[src/rtl/rst_seq_wdog.sv]
// rtl/rst_seq_wdog.sv - reset sequencer with DDR calibration watchdog and staggered channel release
//
// Holds the DDR controller in reset, supervises calibration with a bounded
// number of attempts, then releases NUM_CH downstream reset domains in index
// order, one every STAGE_DLY cycles.
//
// Ports:
//   sys_clk       single clock
//   sys_rst_n     asynchronous active-low reset
//   pll_locked    async PLL lock, synchronised to lock_s
//   calc_done     async DDR calibration done, synchronised to done_s
//   soft_rst_req  sys_clk-synchronous single-cycle request to re-run the sequence
//   rst_ddr_n     DDR controller reset, active-low
//   rst_ch_n      downstream resets, active-low, released in index order
//   seq_ready     high while the sequence is complete (RUN)
//   calib_fail    high once all calibration attempts are exhausted (FAIL)
//   retry_cnt     failed calibration attempts in the current sequence
module rst_seq_wdog #(
  parameter int NUM_CH      = 3,
  parameter int STAGE_DLY   = 16,
  parameter int DDR_RST_CYC = 4096,
  parameter int WDOG_WIDTH  = 26,
  parameter int MAX_RETRY   = 3,
  parameter int SYNC_STAGES = 2,
  localparam int RW         = $clog2(MAX_RETRY + 1)
) (
  input  logic              sys_clk,
  input  logic              sys_rst_n,
  input  logic              pll_locked,
  input  logic              calc_done,
  input  logic              soft_rst_req,
  output logic              rst_ddr_n,
  output logic [NUM_CH-1:0] rst_ch_n,
  output logic              seq_ready,
  output logic              calib_fail,
  output logic [RW-1:0]     retry_cnt
);

  localparam int DW = $clog2(DDR_RST_CYC + 1);
  localparam int SW = $clog2(STAGE_DLY + 1);

  localparam logic [DW-1:0] DDR_LAST   = DW'(DDR_RST_CYC - 1);
  localparam logic [SW-1:0] STG_LAST   = SW'(STAGE_DLY - 1);
  localparam logic [RW-1:0] RETRY_MAX  = RW'(MAX_RETRY);
  localparam logic [RW-1:0] RETRY_LAST = RW'(MAX_RETRY - 1);

  typedef enum logic [2:0] {
    ST_WAIT_LOCK,
    ST_DDR_RST,
    ST_CALIB,
    ST_RELEASE,
    ST_RUN,
    ST_FAIL
  } state_t;

  state_t                  state;
  logic [SYNC_STAGES-1:0]  lock_sync;
  logic [SYNC_STAGES-1:0]  done_sync;
  logic                    lock_s;
  logic                    done_s;
  logic [DW-1:0]           ddr_cnt;
  logic [WDOG_WIDTH-1:0]   wdog_cnt;
  logic [SW-1:0]           stage_cnt;
  logic [NUM_CH-1:0]       ch_next;

  always_ff @(posedge sys_clk or negedge sys_rst_n) begin
    if (!sys_rst_n) begin
      lock_sync <= '0;
      done_sync <= '0;
    end else begin
      lock_sync <= {lock_sync[SYNC_STAGES-2:0], pll_locked};
      done_sync <= {done_sync[SYNC_STAGES-2:0], calc_done};
    end
  end

  assign lock_s = lock_sync[SYNC_STAGES-1];
  assign done_s = done_sync[SYNC_STAGES-1];

  // Channels release strictly in index order, so the released set is always
  // a run of ones from bit 0; shifting in a one releases the next channel.
  assign ch_next = (rst_ch_n << 1) | NUM_CH'(1);

  always_ff @(posedge sys_clk or negedge sys_rst_n) begin
    if (!sys_rst_n) begin
      state      <= ST_WAIT_LOCK;
      rst_ddr_n  <= 1'b0;
      rst_ch_n   <= '0;
      seq_ready  <= 1'b0;
      calib_fail <= 1'b0;
      retry_cnt  <= '0;
      ddr_cnt    <= '0;
      wdog_cnt   <= '0;
      stage_cnt  <= '0;
    end else if (state != ST_WAIT_LOCK && !lock_s) begin
      // Lock loss outranks a coincident soft request.
      state      <= ST_WAIT_LOCK;
      rst_ddr_n  <= 1'b0;
      rst_ch_n   <= '0;
      seq_ready  <= 1'b0;
      calib_fail <= 1'b0;
      retry_cnt  <= '0;
    end else if (state != ST_WAIT_LOCK && soft_rst_req) begin
      state      <= ST_DDR_RST;
      rst_ddr_n  <= 1'b0;
      rst_ch_n   <= '0;
      seq_ready  <= 1'b0;
      calib_fail <= 1'b0;
      retry_cnt  <= '0;
      ddr_cnt    <= '0;
    end else begin
      case (state)
        ST_WAIT_LOCK: begin
          if (lock_s) begin
            state   <= ST_DDR_RST;
            ddr_cnt <= '0;
          end
        end

        ST_DDR_RST: begin
          if (ddr_cnt == DDR_LAST) begin
            state     <= ST_CALIB;
            rst_ddr_n <= 1'b1;
            wdog_cnt  <= '0;
          end else begin
            ddr_cnt <= ddr_cnt + DW'(1);
          end
        end

        ST_CALIB: begin
          // done_s is tested first so a done arriving on the expiry cycle wins.
          if (done_s) begin
            state     <= ST_RELEASE;
            stage_cnt <= '0;
          end else if (&wdog_cnt) begin
            rst_ddr_n <= 1'b0;
            ddr_cnt   <= '0;
            if (retry_cnt != RETRY_MAX) begin
              retry_cnt <= retry_cnt + RW'(1);
            end
            if (retry_cnt == RETRY_LAST) begin
              state      <= ST_FAIL;
              calib_fail <= 1'b1;
            end else begin
              state <= ST_DDR_RST;
            end
          end else begin
            wdog_cnt <= wdog_cnt + WDOG_WIDTH'(1);
          end
        end

        ST_RELEASE: begin
          if (!done_s) begin
            state     <= ST_DDR_RST;
            rst_ddr_n <= 1'b0;
            rst_ch_n  <= '0;
            ddr_cnt   <= '0;
          end else if (stage_cnt == STG_LAST) begin
            stage_cnt <= '0;
            rst_ch_n  <= ch_next;
            // seq_ready follows one cycle later, from the RUN state itself.
            if (&ch_next) begin
              state <= ST_RUN;
            end
          end else begin
            stage_cnt <= stage_cnt + SW'(1);
          end
        end

        ST_RUN: begin
          if (!done_s) begin
            state     <= ST_DDR_RST;
            rst_ddr_n <= 1'b0;
            rst_ch_n  <= '0;
            seq_ready <= 1'b0;
            retry_cnt <= '0;
            ddr_cnt   <= '0;
          end else begin
            seq_ready <= 1'b1;
          end
        end

        ST_FAIL: begin
          // Held until lock loss, soft request or reset.
        end

        default: begin
          state <= ST_WAIT_LOCK;
        end
      endcase
    end
  end

endmodule

[config.mk]
export PLATFORM = ihp-sg13g2
export DESIGN_NAME = rst_seq_wdog
export DESIGN_NICKNAME = d
export VERILOG_FILES = /design/src/rtl/rst_seq_wdog.sv
export SDC_FILE = /design/constraint.sdc
export NUM_CORES = 1
export LEC_CHECK = 0
export ABC_AREA = 0
export ABC_CLOCK_PERIOD_IN_PS = 1510
export BUFFER_PORTS_ARGS = -buffer_cell sg13g2_buf_2
export CAP_MARGIN = 20
export CORE_UTILIZATION = 49
export CTS_CLUSTER_SIZE = 5
export DETAILED_ROUTE_END_ITERATION = 8
export PLACE_DENSITY = 0.66
export SETUP_SLACK_MARGIN = 0.3
export SYNTH_ARGS = -nofsm -noshare
export SYNTH_HDL_FRONTEND = slang
export SYNTH_SLANG_ARGS = --single-unit
export TNS_END_PERCENT = 50
[constraint.sdc]
create_clock -name sys_clk -period 1.51 [get_ports sys_clk]
set_clock_uncertainty 0.05 [all_clocks]
set_input_delay 0.0755 -clock sys_clk [delete_from_list [all_inputs] [get_ports sys_clk]]
set_output_delay 0.0755 -clock sys_clk [all_outputs]
set_load 0.005 [all_outputs]
==> results_dict.tcl, run 1 <==
set metrics [dict create \
    route.antenna.remaining_nets 0 \
    ys.flop_type "dfrbpq_1" \
    multiInputGateArea_um2 2827 \
    grt_pass1_vias 2879 \
    maximum_clock_frequency_ghz 0.7191 \
    synth_nets 366 \
    clk-insertion-delay-late_ns 0.33 \
    synthesis.area_um2 5944 \
    synth-seq-cells 59 \
    core_outline_area_um2 11580 \
    finalHoldViolations 0 \
    sequential_cell_area_um2 2938 \
    clock_tree.root_cell "buf_4" \
    crit_path_cell_trace "nand3_1 -> nor4_2 -> buf_2 -> buf_1 -> nand3_1 -> buf_2 -> nand3_1 -> xor2_1 -> nor2_1" \
    cts_tree "done" \
    avgRoutedWirePerCell_um 21.65 \
    finalSetupViolations 0 \
    detail_route.first_pass.iterations 4 \
    layout_cell_share_with_drive_strength_beyond_1 0.2050 \
    finalWirelength_mm 10.35 \
    status "complete, but fails checks" \
    start_kind "flop" \
    post_synth_inst_count 361 \
    overflow 0 \
    row_count 28 \
    metal3_usage 0.1050 \
    critical_path.n_buffers_inverters 3 \
    post-route-min-period_ns 1.391 \
    grt_antenna_before_repair 0 \
    top_usage_layer "Metal2" \
    drc_errors 0 \
    cts_buffers 17 \
    largest_net_degree_at_the_start_of_global_routing 17 \
    tapcell.inserted 0 \
    port-buffer-count 12 \
    synth.largest_area_cell "dfrbpq_1" \
    clock_sink_count 59 \
    rr_worst_depth 9 \
    worstSetupPathType "flop to flop" \
    ys_seq_area_frac 0.4863 \
    groute.layer.metal2.usage 0.1751 \
    dr_total_vias 2905 \
    timing.slew.headroom 0.8836 \
    ctsLongestPathBuffers 2 \
    regToRegEndpoint "wdog_cnt[1]" \
    max_fanout_violation_count 1 \
    synth_most_common_cell "dfrbpq_1" \
    crit_arrival_ns 1.55 \
    worstPathMaxFanout 4 \
    cp_slowest_stage_delay_ns 0.20 \
    vertical_die_dimension_um 145.1 \
    grt_setup_unrepaired "yes" \
    filler_cell_count 596 \
    report.final.slew_viol_count 0 \
    die_w_um 145.1 \
    tns_ns 0 \
    power.density_nw_per_um2 603.5 \
    finalPower_mw 4.359 \
    leakage_nw 313.7 \
    drt_via_density 6.077 \
    cap_viol_max_count 0 \
    design.final.nets 470 \
    worst_setup_path_end_kind "flop" \
    ir_worst_vdd_uv 7317 \
    design.portCount 13 \
    die-area_um2 21070 \
    period_share 0.9210 \
    start_util 0.5132 \
    dp.final_hpwl_mm 7.195 \
    setup.reg_to_reg.worst_slack_ns 0.12 \
    slowest_stage "dfrbpq_2" \
    synth_warnings 1 \
    failing_checks "max-fanout violations" \
    grt_first_pass_wirelength_mm 16.82 \
    cts_htree_levels 4 \
    area_growth_pct 21.52 \
    global_placement_routability_congestion 0.4655 \
    synth_top_cell_area_share 0.4863 \
    synth.top_cells.by_count "dfrbpq_1 (59), nor2_1 (41), o21ai_1 (23), nand3_1 (22), a21oi_1 (19)" \
    worstSetupStartpoint "wdog_cnt[0]" \
    critical-path-top-cell-by-count "nand3_1" \
    detailedRoute.firstIterationViolations 194 \
    diodes_inserted 0 \
    grtUsagemetal4 0.0006519 \
    worst_tran_pin_value_ns 0.2919 \
    post_synth_num_cell_types 35 \
    worstHoldPathType "input pin to async pin" \
    required_time_of_the_critical_path_ns 1.67 \
    track_usage 0.06803 \
    cts_clock_pin_slew_for_the_worst_setup_and_hold_paths_ns 0.03 \
    critical_path.reg2reg.startpoint "wdog_cnt[0]" \
    avgSynthCellArea_um2 16.47 \
    post_synth_main_area_contributors "dfrbpq_1 (49%), nor2_1 (5.0%), xor2_1 (3.9%)" \
    critPathTopFamily "simple AND/OR/NAND/NOR gates" \
]
## timing repair
| item | 4_1_cts | 5_1_grt |
|---|---|---|
| pin swaps | 22 | 17 |
| hold endpoints to repair | 2 | 0 |
| hold buffers | 2 | 0 |
| setup buffers | 20 | 17 |
| setup endpoints to repair | 54 | 54 |
| gates resized for setup | 14 | 28 |
| gates cloned | 0 | 0 |
## flip-flops by register name, indices dropped and copies added, names as in the netlist
register and flops:
rst_ch_n 3, retry_cnt 2, seq_ready 1, state 3, calib_fail 1, wdog_cnt 26
stage_cnt 5, done_sync 2, ddr_cnt 13, lock_sync 2, rst_ddr_n 1
## where the power goes
group | switching [mW] | internal (mW) | total (mW)
clock network | 0.487 | 0.880 | 1.37
logic | 0.353 | 0.299 | 0.653
registers | 0.0793 | 2.26 | 2.34
## cell type report
class | instances | area share
Inverter | 18 | 0.01432
Clock buffer | 27 | 0.06431
Timing Repair Buffer | 99 | 0.1196
Sequential cell | 59 | 0.4067
Clock inverter | 5 | 0.003768
Multi-Input combinational cell | 270 | 0.3914
## routing by layer
layer   vias up  routed length [um]  part of all wire
Metal5        -                   0                 0
Metal4        0                 206             0.020
Metal3       32                4242              0.41
Metal2     1325                5900              0.57
Metal1     1548                   -                 -
## how the worst max path moves through the flow
stage	end	cells past startpoint
after floorplan	ddr_cnt[1]	7
after global placement	ddr_cnt[11]	7
after detailed placement	wdog_cnt[25]	7
after CTS	ddr_cnt[11]	8
after global routing	wdog_cnt[10]	9
final	wdog_cnt[1]	9
## cells by family (layout without fill, tap and decap cells)
family	count (synthesis)	count (layout)	share of synthesized area
buf+inv	32	149	0.04976
mux	8	8	0.02442
flops	59	59	0.4863
compound gates	69	69	0.1190
simple gates	175	175	0.2766
xor+xnor	18	18	0.04396
## cells in the final DEF, fill, tap and decap left out, types with 3 or more instances in the layout
| cell | netlist | final |
|---|---|---|
| nor2b_1 | 10 | 10 |
| nor2_1 | 41 | 38 |
| o21ai_1 | 23 | 23 |
| a21oi_2 | 0 | 3 |
| xor2_1 | 16 | 16 |
| buf_1 | 5 | 73 |
| dfrbpq_1 | 59 | 33 |
| nand4_1 | 18 | 18 |
| nand2_1 | 14 | 13 |
| nor3_1 | 16 | 14 |
| mux2_1 | 8 | 8 |
| a21o_1 | 12 | 12 |
| and4_1 | 7 | 6 |
| a22oi_1 | 12 | 12 |
| nand3_1 | 22 | 22 |
| and3_1 | 3 | 3 |
| or3_1 | 3 | 3 |
| inv_1 | 17 | 22 |
| buf_4 | 3 | 5 |
| nor4_2 | 3 | 5 |
| dfrbpq_2 | 0 | 26 |
| nor2_2 | 1 | 4 |
| a21oi_1 | 19 | 16 |
| buf_8 | 4 | 19 |
| or2_1 | 4 | 4 |
| buf_2 | 2 | 27 |
| and2_1 | 14 | 14 |
| nand2b_1 | 11 | 11 |
## stage by stage
stage / cells / area (um^2) / hold slack [ns] / utilization / setup slack (ns)
6_report: 478 / 7223 / 0.04247 / 0.6236 / 0.1193
5_1_grt: 478 / 7223 / 0.04904 / 0.6236 / 0.02929
4_1_cts: 461 / 7002 / 0.03861 / 0.6045 / 0.1077
3_5_place_dp: 407 / 6271 / 0.1172 / 0.5414 / 0.06007
3_3_place_gp: 407 / 6271 / 0.1170 / 0.5414 / 0.07354
2_1_floorplan: 361 / 5957 / 0.05773 / - / 0.1483
No activity file was read; power rests on OpenSTA's default activity.
==> inputs of run 2 (changes only) <==
Settings changed: CAP_MARGIN 20 to default, CORE_MARGIN from default to 20.
==> run 2 against run 1 <==
Net effect: the flow still finishes with violations (max-fanout violations); sequential power about the same; critical path depth is 1 lower; worst setup slack got worse by 0.010 ns; die area up 7.0%; clock-buffer cell count unchanged.
==> results_dict.tcl, run 2 (synthesis gave the netlist of run 1 again) <==
set metrics [dict create \
    detailedRoute.firstIterationViolations 255 \
    period_share 0.9278 \
    power.density_nw_per_um2 592.5 \
    rr_worst_depth 8 \
    metal3_usage 0.09911 \
    largest_reg_flops 26 \
    critPathTopFamily "simple AND/OR/NAND/NOR gates" \
    status "complete, but fails checks" \
    start_util 0.5109 \
    crit_arrival_ns 1.56 \
    critical_path.reg2reg.startpoint "ddr_cnt[8]" \
    cts_htree_levels 4 \
    design.portCount 13 \
    die_w_um 150.1 \
    ctsLongestPathBuffers 2 \
    drc_errors 0 \
    global_placement_routability_congestion 0.4668 \
    required_time_of_the_critical_path_ns 1.67 \
    worst_setup_slack_after_layout_ns 0.1090 \
    tns_ns 0 \
    finalSetupViolations 0 \
    worst_tran_pin_value_ns 0.2573 \
    grt_antenna_before_repair 0 \
    leakage_nw 304.4 \
    critical_path_depth 8 \
    pre_cts_ws_ns 0.03111 \
    diodes_inserted 0 \
    leading_cell_type_in_the_layout_fill_and_taps_excluded "buf_1" \
    failing_checks "max-fanout violations" \
    cts_clock_pin_slew_for_the_worst_setup_and_hold_paths_ns 0.03 \
    grt_pass1_vias 2898 \
    layout_cell_share_with_drive_strength_beyond_1 0.2272 \
    detail_route.first_pass.iterations 4 \
    worst_setup_path_end_kind "flop" \
    cp_slowest_stage_delay_ns 0.21 \
    port-buffer-count 12 \
    core_outline_area_um2 11630 \
    metal3WireLength_mm 4.287 \
    worstSetupStartpoint "ddr_cnt[8]" \
    overflow 0 \
    worstHoldPathType "input pin to flop" \
    detailroute.wirelength.metal4_um 617 \
    top_usage_layer "Metal2" \
    grt_first_pass_wirelength_mm 17.03 \
    clk-insertion-delay-late_ns 0.33 \
    worstSetupPathType "flop to flop" \
    clock_tree.root_cell "buf_4" \
    ir_worst_vdd_uv 7072 \
    regToRegEndpoint "wdog_cnt[7]" \
    start_kind "flop" \
    timing.hold.worst_path_depth 4 \
    grt_setup_unrepaired "yes" \
    maximum_clock_frequency_ghz 0.7138 \
    worstPathMaxFanout 6 \
    groute.layer.metal2.usage 0.1785 \
    design.final.nets 485 \
    cap_viol_max_count 0 \
    wirelength_metal2_mm 6.092 \
    dp.final_hpwl_mm 7.272 \
    dr_total_vias 3033 \
    max_fanout_violation_count 1 \
    grtUsagemetal4 0 \
    report.final.slew_viol_count 0 \
    finalWirelength_mm 11.00 \
    drt_via_density 6.152 \
    critical-path-top-cell-by-count "and4_1" \
    finalHoldViolations 0 \
    timing.slew.headroom 0.8974 \
    clock_sink_count 59 \
    row_count 28 \
    track_usage 0.06702 \
    setup.reg_to_reg.worst_slack_ns 0.11 \
    dpl.cell_count 409 \
    critical_path.n_buffers_inverters 2 \
    largest_register "wdog_cnt" \
    largest_net_degree_at_the_start_of_global_routing 17 \
    layout_top_registers "wdog_cnt x26, ddr_cnt x13, stage_cnt x5" \
    timing.critical_path.to "wdog_cnt[7]" \
    avgRoutedWirePerCell_um 22.31 \
    post-route-min-period_ns 1.401 \
    most-common-layout-cells "buf_1 (80), nor2_1 (36), dfrbpq_1 (34)" \
    vertical_die_dimension_um 150.1 \
    crit_path_cell_trace "and4_1 -> and4_1 -> a21o_2 -> buf_2 -> buf_8 -> nand4_1 -> xor2_1 -> nor2_1" \
    die-area_um2 22540 \
    area_growth_pct 25.61 \
    post_layout_nonfiller_instances 493 \
    cts_tree "done" \
    cts_buffers 17 \
    tapcell.inserted 0 \
    route.antenna.remaining_nets 0 \
    slowest_stage "dfrbpq_2" \
]
==> run 2: how the worst min path moves through the flow <==
stage | slack (ns) | endpoint | from
finish | 0.05 | seq_ready | soft_rst_req
global route | 0.05 | seq_ready | soft_rst_req
floorplan | 0.06 | done_sync[0] | calc_done
CTS | 0.06 | seq_ready | soft_rst_req
global placement | 0.12 | done_sync[0] | calc_done
detailed placement | 0.12 | lock_sync[0] | pll_locked
==> run 2: report_power, final <==
part           total (mW)  switching [mW]  internal, mW
combinational       0.720           0.387         0.334
clock                1.37           0.484         0.881
sequential           2.34          0.0787          2.26
==> run 2: final cells by class <==
cell class / count / area [um^2]
fillers: 601 / 4168
repair buffers: 114 / 1076
flip-flops and latches: 59 / 2936
clock buffers: 27 / 464.5
multi-input cells: 270 / 2859
clock inverters: 5 / 27.22
inverters: 18 / 103.4
==> run 2: per-layer routing <==
layer | share of wire | up-vias
Metal1 | - | 1578
Metal4 | 0.056 | 0
Metal2 | 0.55 | 1352
Metal5 | 0 | -
Metal3 | 0.39 | 103
==> run 2: per-stage QoR <==
stage	total power [mW]	util	cell area, um^2	hold WS, ns
detailed placement	2.944	0.5405	6289	0.1174
global route	4.600	0.6418	7466	0.04924
floorplan	2.779	-	5957	0.05773
CTS	4.337	0.6084	7078	0.06280
finish	4.424	0.6418	7466	0.05427
global placement	2.931	0.5405	6289	0.1169
==> run 2: what timing repair did <==
action	CTS	global route
endpoints found under the hold margin	6	0
hold buffers	3	0
setup buffers	23	26
setup endpoints to repair	53	54
pin swaps	18	23
resized for setup	15	43
==> run 2: tightest hold or removal path, cell delays in order <==
cell	delay, ns
buf_2	0.10
nor2b_2	0.08
nand2_1	0.07
o21ai_1	0.07
